==> config.mk <==
export PLATFORM = asap7
export DESIGN_NAME = pe_mac
export DESIGN_NICKNAME = d
export VERILOG_FILES = /design/src/rtl/pe_mac.sv
export SDC_FILE = /design/constraint.sdc
export NUM_CORES = 1
export LEC_CHECK = 0
export BUFFER_PORTS_ARGS = -buffer_cell BUFx2_ASAP7_75t_R
export CORE_UTILIZATION = 45
export CORNER = WC
export CTS_CLUSTER_SIZE = 16
export DETAILED_ROUTE_END_ITERATION = 7
export GPL_ROUTABILITY_DRIVEN = 0
export PLACE_DENSITY_LB_ADDON = 0.1
export SLEW_MARGIN = 20
export SYNTH_ARGS = -nofsm -noshare
export SYNTH_HDL_FRONTEND = slang
export SYNTH_SLANG_ARGS = --single-unit
==> constraint.sdc <==
# times in ps, capacitances in fF
create_clock -name clk -period 3740 [get_ports clk]
set_clock_uncertainty 15 [all_clocks]
set_input_delay 374 -clock clk [delete_from_list [all_inputs] [get_ports clk]]
set_output_delay 374 -clock clk [all_outputs]
set_load 2 [all_outputs]
==> src/rtl/pe_mac.sv <==
// Systolic-array processing element: forwards activation/weight to its east/south neighbours
// and accumulates a signed dot product through a registered multiply stage.
module pe_mac #(
    parameter int DATA_W   = 8,
    parameter int WGT_W    = 8,
    parameter int ACC_W    = 32,
    parameter int SIGN_MAG = 1,
    parameter int SAT      = 1
) (
    input  logic              clk,
    input  logic              rst_n,
    input  logic              en,
    input  logic              clr,
    input  logic              in_valid,
    input  logic              last_in,
    input  logic [DATA_W-1:0] data_in,
    input  logic [WGT_W-1:0]  weight_in,
    output logic [DATA_W-1:0] data_out,
    output logic [WGT_W-1:0]  weight_out,
    output logic              out_valid,
    output logic              last_out,
    output logic [ACC_W-1:0]  sum,
    output logic              sum_valid,
    output logic              ovf
);

    typedef enum logic {
        ST_IDLE = 1'b0,
        ST_ACC  = 1'b1
    } state_t;

    localparam logic [ACC_W-1:0] ACC_MAX = {1'b0, {(ACC_W-1){1'b1}}};
    localparam logic [ACC_W-1:0] ACC_MIN = {1'b1, {(ACC_W-1){1'b0}}};

    state_t              state_q, state_d;
    logic [DATA_W-1:0]   data_q, data_d;
    logic [WGT_W-1:0]    weight_q, weight_d;
    logic                valid_q, valid_d;
    logic                last_q, last_d;
    logic [ACC_W-1:0]    prod_q, prod_d;
    logic                prod_v_q, prod_v_d;
    logic                prod_last_q, prod_last_d;
    logic [ACC_W-1:0]    acc_q, acc_d;
    logic [ACC_W-1:0]    sum_q, sum_d;
    logic                sum_valid_q, sum_valid_d;
    logic                ovf_q, ovf_d;

    logic signed [ACC_W-1:0] prod_calc;
    logic signed [ACC_W:0]   base_ext;
    logic signed [ACC_W:0]   prod_ext;
    logic signed [ACC_W:0]   sum_wide;
    logic                    ovf_now;
    logic [ACC_W-1:0]        result;

    generate
        if (SIGN_MAG != 0) begin : g_sign_mag
            // Negating a zero magnitude yields zero, so -0 needs no special case.
            localparam int MAG_W = DATA_W + WGT_W - 2;
            logic [MAG_W-1:0]        mag;
            logic signed [ACC_W-1:0] mag_ext;
            assign mag       = MAG_W'(data_in[DATA_W-2:0]) * MAG_W'(weight_in[WGT_W-2:0]);
            assign mag_ext   = $signed(ACC_W'(mag));
            assign prod_calc = (data_in[DATA_W-1] ^ weight_in[WGT_W-1]) ? -mag_ext : mag_ext;
        end else begin : g_twos
            logic signed [DATA_W+WGT_W-1:0] p_full;
            assign p_full    = $signed(data_in) * $signed(weight_in);
            assign prod_calc = ACC_W'(p_full);
        end
    endgenerate

    // One guard bit: a sign mismatch between the top two bits means the ACC_W range was left.
    always_comb begin
        base_ext = (state_q == ST_ACC) ? {acc_q[ACC_W-1], acc_q} : '0;
        prod_ext = {prod_q[ACC_W-1], prod_q};
        sum_wide = base_ext + prod_ext;
        ovf_now  = sum_wide[ACC_W] ^ sum_wide[ACC_W-1];
        if (ovf_now && (SAT != 0)) begin
            result = sum_wide[ACC_W] ? ACC_MIN : ACC_MAX;
        end else begin
            result = sum_wide[ACC_W-1:0];
        end
    end

    always_comb begin
        state_d     = state_q;
        data_d      = data_q;
        weight_d    = weight_q;
        valid_d     = valid_q;
        last_d      = last_q;
        prod_d      = prod_q;
        prod_v_d    = prod_v_q;
        prod_last_d = prod_last_q;
        acc_d       = acc_q;
        sum_d       = sum_q;
        sum_valid_d = 1'b0;
        ovf_d       = ovf_q;

        if (en) begin
            data_d      = data_in;
            weight_d    = weight_in;
            valid_d     = in_valid;
            last_d      = last_in;
            prod_d      = prod_calc;
            prod_v_d    = in_valid;
            prod_last_d = in_valid & last_in;
            if (prod_v_q) begin
                acc_d = result;
                ovf_d = ovf_q | ovf_now;
                if (prod_last_q) begin
                    sum_d       = result;
                    sum_valid_d = 1'b1;
                    state_d     = ST_IDLE;
                end else begin
                    state_d = ST_ACC;
                end
            end
        end

        // Abort wins over everything in the accumulate path but leaves sum and forwarding alone.
        if (clr) begin
            acc_d       = '0;
            state_d     = ST_IDLE;
            prod_v_d    = 1'b0;
            prod_last_d = 1'b0;
            ovf_d       = 1'b0;
            sum_valid_d = 1'b0;
        end
    end

    always_ff @(posedge clk or negedge rst_n) begin
        if (!rst_n) begin
            state_q     <= ST_IDLE;
            data_q      <= '0;
            weight_q    <= '0;
            valid_q     <= 1'b0;
            last_q      <= 1'b0;
            prod_q      <= '0;
            prod_v_q    <= 1'b0;
            prod_last_q <= 1'b0;
            acc_q       <= '0;
            sum_q       <= '0;
            sum_valid_q <= 1'b0;
            ovf_q       <= 1'b0;
        end else begin
            state_q     <= state_d;
            data_q      <= data_d;
            weight_q    <= weight_d;
            valid_q     <= valid_d;
            last_q      <= last_d;
            prod_q      <= prod_d;
            prod_v_q    <= prod_v_d;
            prod_last_q <= prod_last_d;
            acc_q       <= acc_d;
            sum_q       <= sum_d;
            sum_valid_q <= sum_valid_d;
            ovf_q       <= ovf_d;
        end
    end

    assign data_out   = data_q;
    assign weight_out = weight_q;
    assign out_valid  = valid_q;
    assign last_out   = last_q;
    assign sum        = sum_q;
    assign sum_valid  = sum_valid_q;
    assign ovf        = ovf_q;

endmodule

==> flow_metrics.env, run 1 <==
export IMPL_outcome="complete, no violations"
export IMPL_die_area_um2=373
export IMPL_core_area_um2=294
export IMPL_synthArstFlopShare_pct=100
export IMPL_fillers=1637
export IMPL_first_iter_violations=291
export IMPL_start_util_pct=45.9
export IMPL_criticalPathCategory="primary input to flop"
export IMPL_sequentialPowerShare_pct=27.1
export IMPL_internal_power_mw=0.0666
export IMPL_clkLatencyLatePin_ps=105
export IMPL_first_pass_iters=4
export IMPL_hold_violations=0
export IMPL_drc_errors=0
export IMPL_ys_seq_area_share_pct=28.7
export IMPL_io_buffer_count=73
export IMPL_dpl_instance_area_um2=142
export IMPL_cts_root_buffer="BUFx4"
export IMPL_crit_fanout=15
export IMPL_cp_slowest_cell="FAx1"
export IMPL_synth_top_cell_by_area="DFFASRHQNx1"
export IMPL_finalSetupViolations=0
export IMPL_clk_pin_slew_ps=46
export IMPL_cts_sinks=102
export IMPL_yosysTopAreaCellShare_pct=28.7
export IMPL_fmax_ghz=0.726
export IMPL_place_ws_ps=2252
export IMPL_power_total_mw=0.116
export IMPL_area_growth_pct=6.98
export IMPL_critical_path_arrival_ps=1435
export IMPL_dpl_hpwl_um=2030
export IMPL_synth_seq_cells=102
export IMPL_yosysWarnings=1
export IMPL_dieHeight_um=19.3
export IMPL_tns_ps=0
export IMPL_routedWlPerCell_um=2.14
export IMPL_slowest_delay_ps=130
export IMPL_io_pins=74
export IMPL_power_frac_comb_pct=60.8
export IMPL_cts_buffers=9
export IMPL_ir_drop_mv=0.237
export IMPL_tightestPinTransition_ps=255
export IMPL_power_density_nw_per_um2=803
export IMPL_synth_area_um2=135
export IMPL_antenna_cells=0
export IMPL_crit_required_ps=3798
export IMPL_postCtsResizedCells=0
export IMPL_p_leak_nw=1420
export IMPL_grt_usage_pct=9.22
export IMPL_ctsHtreeMaxLevel=3
export IMPL_final_util_pct=49.1
export IMPL_maxSlewViolCount=0
export IMPL_wl_um=2750
export IMPL_synth_distinct_cells=45
export IMPL_cts_max_path_buffers=2
export IMPL_cts_tree="done"
export IMPL_fp_dieW_um=19.3
export IMPL_grt_pass1_wl_um=4340
export IMPL_grt_ovfl_total=0
export IMPL_crit_chain="BUFx2 > AND2x2 > XNOR2x2 > XNOR2x2 > FAx1 > INVx1 > FAx1 > INVx1 > FAx1 > FAx1 > INVx1 > MAJx2 > MAJx2 > OAI22x1 > AO22x1 > XNOR2x2 > NOR2x1 > AOI211x1 > XNOR2x2 > AO21x1"
export IMPL_fin_nets=1202
export IMPL_min_period_over_period_pct=36.8
export IMPL_grt_setup_unrepaired="no"
export IMPL_netlist_instances=1045
export IMPL_finalInstanceArea_um2=144
export IMPL_ys_top_cells_by_area="DFFASRHQNx1 (29%), XNOR2x2 (8.1%), AO21x1 (5.9%), AND2x2 (5.7%), BUFx2 (4.2%)"
export IMPL_layout_drive_gt1_share_pct=37.3
export IMPL_ys_flop_type="DFFASRHQNx1"
export IMPL_grt_max_degree=83
export IMPL_vias=9235
export IMPL_avgSynthCellArea_um2=0.129
export IMPL_slew_headroom_pct=20.4
export IMPL_cts_hold_buf=0
export IMPL_hold_class="flop to flop"
export IMPL_crit_path_start_kind="primary input"
export IMPL_finalCriticalPeriod_ps=1378
export IMPL_cts_setup_buffers=0
export IMPL_grt_pass1_vias=8492
export IMPL_netSwitchingFraction_pct=41.3
export IMPL_switchingPower_mw=0.0479
export IMPL_placementRows=63
export IMPL_p_clk_share_pct=12.1
export IMPL_endpoint_kind="flop"
export IMPL_ant_nets=0
export IMPL_fin_ws_ps=2362
export IMPL_vias_per_cell=7.19
export IMPL_drv_cap=0
-- per-stage QoR --
| stage | hold WS (ps) | instances |
|---|---|---|
| 2_1_floorplan | 64.5 | 1146 |
| 3_3_place_gp | 66.9 | 1265 |
| 3_5_place_dp | 68.4 | 1267 |
| 4_1_cts | 67.5 | 1283 |
| 5_1_grt | 70.4 | 1285 |
| 6_report | 66.4 | 1285 |
-- final cells by class --
cell class | count | area [um2] | share of cell area [%]
multi-input cells | 730 | 83.6 | 58.0
flip-flops and latches | 102 | 38.7 | 26.8
repair buffers | 87 | 6.50 | 4.51
inverters | 122 | 5.37 | 3.72
tie cells | 102 | 4.46 | 3.09
well taps | 126 | 3.67 | 2.55
clock buffers | 11 | 1.06 | 0.738
clock inverters | 5 | 0.933 | 0.647
-- cells in the final DEF, fill, tap and decap left out, types with 20 or more instances in the layout --
| cell type | instances |
|---|---|
| OR2x2 | 37 |
| OR3x1 | 24 |
| XNOR2x2 | 68 |
| DFFASRHQNx1 | 102 |
| MAJx2 | 22 |
| FAx1 | 26 |
| TIEHIx1 | 102 |
| AND3x1 | 20 |
| AO21x1 | 91 |
| NAND2x1 | 43 |
| OA211x2 | 27 |
| OA21x2 | 52 |
| BUFx2 | 85 |
| INVx1 | 120 |
| AND2x2 | 88 |
| NOR2x1 | 62 |
-- cells in the mapped netlist (2+ instances only) --
master / number
INVx1: 121
DFFASRHQNx1: 102
AO21x1: 91
AND2x2: 88
BUFx2: 77
XNOR2x2: 68
NOR2x1: 62
OA21x2: 52
NAND2x1: 43
OR2x2: 37
OA211x2: 27
FAx1: 26
OR3x1: 24
MAJx2: 22
AND3x1: 20
AOI211x1: 19
XOR2x2: 19
OR4x1: 18
AOI21x1: 16
NOR3x1: 12
OAI21x1: 12
AND4x1: 10
OAI22x1: 9
XNOR2x1: 8
AO32x1: 6
AOI22x1: 6
BUFx6f: 6
OA22x2: 6
AO22x1: 5
OR5x1: 5
AOI221x1: 4
BUFx3: 4
AO221x1: 3
BUFx4f: 3
AND5x1: 2
AO211x2: 2
NAND3x1: 2
-- layer usage --
| metal | share of wire, % | wire (um) | global-route usage, % | vias up |
|---|---|---|---|---|
| M5 | 2.0 | 56 | 1.86 | 0 |
| M3 | 56 | 1540 | 21.3 | 330 |
| M4 | 5.3 | 145 | 2.26 | 61 |
| M1 | - | - | - | 3506 |
| M2 | 37 | 1020 | 19.0 | 5338 |
| M7 | 0 | 0 | 0 | - |
| M6 | 0 | 0 | 0 | 0 |
-- sequential cells by signal, summed over array words and instances (netlist names), 8 cells and up --
signal      flops
data_out        8
acc_q          32
sum            32
prod_q         15
weight_out      8
-- power groups by stage --
| stage | Sequential, mW | Clock [mW] | Combinational (mW) |
|---|---|---|---|
| after floorplan | 0.0300 | 0 | 0.0642 |
| after global placement | 0.0321 | 0 | 0.0702 |
| after detailed placement | 0.0321 | 0 | 0.0705 |
| after CTS | 0.0314 | 0.0143 | 0.0706 |
| after global routing | 0.0318 | 0.0151 | 0.0739 |
| final | 0.0314 | 0.0140 | 0.0705 |
-- cell families (layout without fill, tap and decap cells) --
group / Yosys count / in the layout / share of synthesized area [%]
compound gates: 263 / 263 / 22.3
xor+xnor: 95 / 95 / 11.4
fa+ha+maj: 48 / 48 / 6.07
buf+inv: 212 / 225 / 9.30
flops: 102 / 102 / 28.7
other cells: 1 / 102 / 0.0324
simple gates: 324 / 324 / 22.2
-- critical path: cells and delay by family --
kind | cells | cell delay, ps
AO/OA/AOI/OAI | 4 | 119
adder cells (fa/ha/maj) | 6 | 493
AND/OR/NAND/NOR | 2 | 67
buffers and inverters | 4 | 161
XOR/XNOR | 4 | 218
-- path summary, 6_finish.rpt --
check,startpoint,cells after the start,endpoint,slack (ps)
hold / removal,out_valid,1,out_valid,66
setup reg to reg,state_q,20,acc_q[15],2442
min in group asynchronous,rst_n,1,weight_out[4],273
max in group asynchronous,rst_n,2,sum[1],3231
setup / recovery,data_in[0],20,prod_q[12],2362
hold reg to reg,out_valid,1,out_valid,66
Note: power is estimated with default switching activity, not from simulation.
==> run 2, diff against run 1 <==
Clock period 3740 ps to 1220 ps, I/O delays scaled along.
==> flow_metrics.env, run 2 (same netlist as run 1, synthesis figures left out) <==
export IMPL_grt_usage_pct=9.30
export IMPL_critPathLaunch="state_q"
export IMPL_dieHeight_um=19.3
export IMPL_final_cell_mix="INVx1 (120), DFFASRHQNx1 (102), TIEHIx1 (102)"
export IMPL_wl_m3_um=1540
export IMPL_criticalPathCategory="flop to flop"
export IMPL_critical_path_arrival_ps=1259
export IMPL_fin_nets=1213
export IMPL_vias_per_cell=7.14
export IMPL_dp_cells=1277
export IMPL_layout_commonest_cell="INVx1"
export IMPL_cp_slowest_cell="FAx1"
export IMPL_place_ws_ps=-0.0885
export IMPL_crit_family="compound AO/OA/AOI/OAI gates"
export IMPL_first_pass_iters=2
export IMPL_routedWlPerCell_um=2.15
export IMPL_critPathBufInv=3
export IMPL_drv_cap=0
export IMPL_io_pins=74
export IMPL_antenna_cells=0
export IMPL_first_iter_violations=232
export IMPL_tns_ps=0
export IMPL_grt_ovfl_total=0
export IMPL_postCtsResizedCells=0
export IMPL_power_frac_comb_pct=60.0
export IMPL_vias=9250
export IMPL_crit_chain="OR3x1 > INVx1 > FAx1 > FAx1 > INVx1 > OR4x1 > OAI21x1 > OAI21x1 > AO21x1 > AO21x2 > AOI211x1 > OAI22x1 > OA21x2 > FAx1 > BUFx2 > AND2x2 > AO21x1 > AO21x1 > OA211x2"
export IMPL_dpl_instance_area_um2=143
export IMPL_clk_pin_slew_ps=54
export IMPL_internal_power_mw=0.208
export IMPL_cts_root_buffer="BUFx4"
export IMPL_die_area_um2=373
export IMPL_grt_pass1_vias=8697
export IMPL_finalCriticalPeriod_ps=1176
export IMPL_cts_setup_buffers=0
export IMPL_ir_drop_mv=0.764
export IMPL_power_density_nw_per_um2=2470
export IMPL_outcome="complete, no violations"
export IMPL_p_leak_nw=1440
export IMPL_cts_buffers=9
export IMPL_netSwitchingFraction_pct=41.8
export IMPL_crit_required_ps=1303
export IMPL_cts_tree="done"
export IMPL_highest_layer="M5"
export IMPL_fmax_ghz=0.850
export IMPL_slowest_delay_ps=169
export IMPL_stdcell_count=1296
export IMPL_clkLatencyLatePin_ps=104
export IMPL_maxSlewViolCount=0
export IMPL_switchingPower_mw=0.150
export IMPL_ctsHtreeMaxLevel=3
export IMPL_finalSetupViolations=0
export IMPL_hold_violations=0
export IMPL_hold_class="primary input to asynchronous set/reset pin"
export IMPL_drc_errors=0
export IMPL_tightestPinTransition_ps=233
export IMPL_grt_setup_unrepaired="no"
export IMPL_crit_path_start_kind="flop"
export IMPL_start_util_pct=45.9
export IMPL_grt_max_degree=55
export IMPL_p_clk_share_pct=13.3
export IMPL_cts_max_path_buffers=2
export IMPL_cts_sinks=102
export IMPL_placementRows=63
export IMPL_finalInstanceArea_um2=146
export IMPL_fillers=1611
export IMPL_area_growth_pct=7.96
export IMPL_sequentialPowerShare_pct=26.7
export IMPL_dpl_hpwl_um=2080
export IMPL_m2_length_um=1040
export IMPL_cts_hold_buf=0
export IMPL_endpoint_kind="flop"
export IMPL_ant_nets=0
export IMPL_min_period_over_period_pct=96.4
export IMPL_crit_fanout=13
export IMPL_wl_um=2780
export IMPL_grt_pass1_wl_um=4400
export IMPL_layout_drive_gt1_share_pct=37.9
export IMPL_fin_ws_ps=43.7
export IMPL_io_buffer_count=73
export IMPL_wl_m4_um=154
export IMPL_core_area_um2=294
export IMPL_fp_dieW_um=19.3
export IMPL_slew_headroom_pct=27.2
export IMPL_r2r_start="state_q"
## run 2: per-layer routing
metal  up-vias  track usage [%]
M1        3527                -
M2        5319             20.2
M3         350             21.4
M4          54             1.54
M5           0             1.65
M6           0                0
M7           -                0
## run 2: cell type report
type                    instances  area (um2)  share of cell area (%)
inverters                     122        5.37                    3.68
repair buffers                 98        7.30                    5.02
clock inverters                 6        1.36                   0.931
clock buffers                  10        1.09                   0.751
tie cells                     102        4.46                    3.06
multi-input cells             730        83.7                    57.5
well taps                     126        3.67                    2.52
flip-flops and latches        102        38.7                    26.6
## run 2: path summary, 6_finish.rpt
kind / to / slack, ps / cells after the start
max: acc_q[0] / 44 / 19
min: data_out[6] / 31 / 1
max reg2reg: acc_q[0] / 44 / 19
min reg2reg: sum[30] / 67 / 1
max in group asynchronous: state_q / 950 / 2
min in group clk: out_valid / 34 / 3
## run 2: power groups by stage
stage	clock network, mW	registers, mW	logic (mW)
3_3_place_gp	0	0.0981	0.214
4_1_cts	0.0489	0.0962	0.215
6_report	0.0478	0.0961	0.216
5_1_grt	0.0510	0.0974	0.226
2_1_floorplan	0	0.0916	0.195
3_5_place_dp	0	0.0981	0.215
## run 2: metrics by stage
stage,total power [mW],util [%],hold WS [ps]
after floorplan,0.286,-,64.5
after global placement,0.312,48.6,68.4
after detailed placement,0.313,48.6,68.7
after CTS,0.360,49.5,30.8
after global routing,0.375,49.5,26.1
final,0.359,49.5,30.9
==> run 3, diff against run 2 <==
Settings changed: CTS_BUF_LIST set to BUFx4_ASAP7_75t_R, GPL_ROUTABILITY_DRIVEN 0 to unset.
==> flow_metrics.env, run 3 (same netlist as run 1, synthesis figures left out) <==
export IMPL_outcome="complete, no violations"
export IMPL_stdcell_count=1296
export IMPL_fillers=1611
export IMPL_cp_slowest_cell="FAx1"
export IMPL_cts_buffers=9
export IMPL_first_pass_iters=2
export IMPL_slew_headroom_pct=27.2
export IMPL_dpl_hpwl_um=2080
export IMPL_finalWeightedCongestion=0.577
export IMPL_die_area_um2=373
export IMPL_clkLatencyLatePin_ps=104
export IMPL_cts_sinks=102
export IMPL_io_pins=74
export IMPL_hold_violations=0
export IMPL_area_growth_pct=7.87
export IMPL_routedWlPerCell_um=2.15
export IMPL_cts_setup_buffers=0
export IMPL_p_leak_nw=1430
export IMPL_dieHeight_um=19.3
export IMPL_grt_pass1_wl_um=4400
export IMPL_core_area_um2=294
export IMPL_power_density_nw_per_um2=2460
export IMPL_criticalPathCategory="flop to flop"
export IMPL_layout_commonest_cell="INVx1"
export IMPL_drc_errors=0
export IMPL_io_buffer_count=73
export IMPL_ctsHtreeMaxLevel=3
export IMPL_grt_setup_unrepaired="no"
export IMPL_grt_usage_pct=9.30
export IMPL_tightestPinTransition_ps=233
export IMPL_slowest_delay_ps=169
export IMPL_critical_path_arrival_ps=1259
export IMPL_first_iter_violations=232
export IMPL_crit_required_ps=1303
export IMPL_grt_max_degree=55
export IMPL_antenna_cells=0
export IMPL_postCtsResizedCells=0
export IMPL_power_total_mw=0.357
export IMPL_fin_nets=1213
export IMPL_finalCriticalPeriod_ps=1176
export IMPL_grt_pass1_vias=8697
export IMPL_cts_max_path_buffers=2
export IMPL_start_util_pct=45.9
export IMPL_cts_root_buffer="BUFx4"
export IMPL_cts_hold_buf=0
export IMPL_grt_ovfl_total=0
export IMPL_clk_pin_slew_ps=54
export IMPL_fp_dieW_um=19.3
export IMPL_crit_fanout=13
export IMPL_drv_cap=0
export IMPL_endpoint_kind="flop"
export IMPL_fmax_ghz=0.850
export IMPL_placementRows=63
export IMPL_hold_class="primary input to asynchronous set/reset pin"
export IMPL_dp_cells=1277
export IMPL_vias_per_cell=7.14
export IMPL_wl_um=2780
export IMPL_finalSetupViolations=0
export IMPL_ant_nets=0
export IMPL_crit_chain="OR3x1 > INVx1 > FAx1 > FAx1 > INVx1 > OR4x1 > OAI21x1 > OAI21x1 > AO21x1 > AO21x2 > AOI211x1 > OAI22x1 > OA21x2 > FAx1 > BUFx2 > AND2x2 > AO21x1 > AO21x1 > OA211x2"
export IMPL_layout_drive_gt1_share_pct=37.9
export IMPL_cts_tree="done"
export IMPL_vias=9250
export IMPL_ir_drop_mv=0.764
export IMPL_final_cell_mix="INVx1 (120), DFFASRHQNx1 (102), TIEHIx1 (102)"
export IMPL_crit_path_start_kind="flop"
export IMPL_maxSlewViolCount=0
export IMPL_min_period_over_period_pct=96.4
[run 3: cell count changes in the layout (fill, tap and decap cells not counted), sizes merged]
cell / delta
BUF: -1
INV: +1
[run 3: per-layer routing]
metal	part of all wire, %	wire [um]	up-vias	global-route usage, %
M7	0	0	-	0
M6	0	0	0	0
M5	1.7	46	0	1.65
M4	5.5	154	54	1.54
M3	55	1540	350	21.4
M2	38	1040	5319	20.2
M1	-	-	3527	-
[run 3: final cells by class]
type	instances	area, um2	share of cell area [%]
clock buffer	9	0.919	0.631
timing repair buffer	98	7.30	5.02
tap	126	3.67	2.53
tie	102	4.46	3.07
sequential	102	38.7	26.6
clock inverter	7	1.41	0.972
multi-input combinational	730	83.7	57.5
inverter	122	5.37	3.69
[run 3: critical path, delay by kind of cell (launching register included)]
kind                       cells  cell delay [ps]
DFF                            1              118
adders and majority gates      3              294
and+or+nand+nor                3              191
AOI/OAI and AO/OA             10              401
buffers and inverters          3              149
[run 3: path summary, 6_finish.rpt]
| kind | start | slack [ps] | end | depth (start not counted) |
|---|---|---|---|---|
| max | state_q | 44 | acc_q[0] | 19 |
| min | rst_n | 31 | data_out[6] | 1 |
| max reg2reg | state_q | 44 | acc_q[0] | 19 |
| min reg2reg | sum[30] | 67 | sum[30] | 1 |
| min in group clk | in_valid | 34 | out_valid | 3 |
| max in group asynchronous | rst_n | 950 | state_q | 2 |
[run 3: power breakdown]
group	switching, mW	total [mW]	internal [mW]
clock	0.0316	0.0459	0.0142
combinational	0.102	0.216	0.112
sequential	0.0161	0.0961	0.0797
total	0.150	0.357	0.206
[run 3: metrics by stage]
stage	TNS (ps)	setup slack [ps]	area (um2)	hold WS, ps	utilization, %
after floorplan	0	8.38	139	64.5	-
after global placement	0	20.0	143	68.4	48.6
after detailed placement	-0.0885	-0.0885	143	68.7	48.6
after CTS	0	56.8	145	30.8	49.4
after global routing	0	2.25	146	26.1	49.5
final	0	43.7	146	30.9	49.5
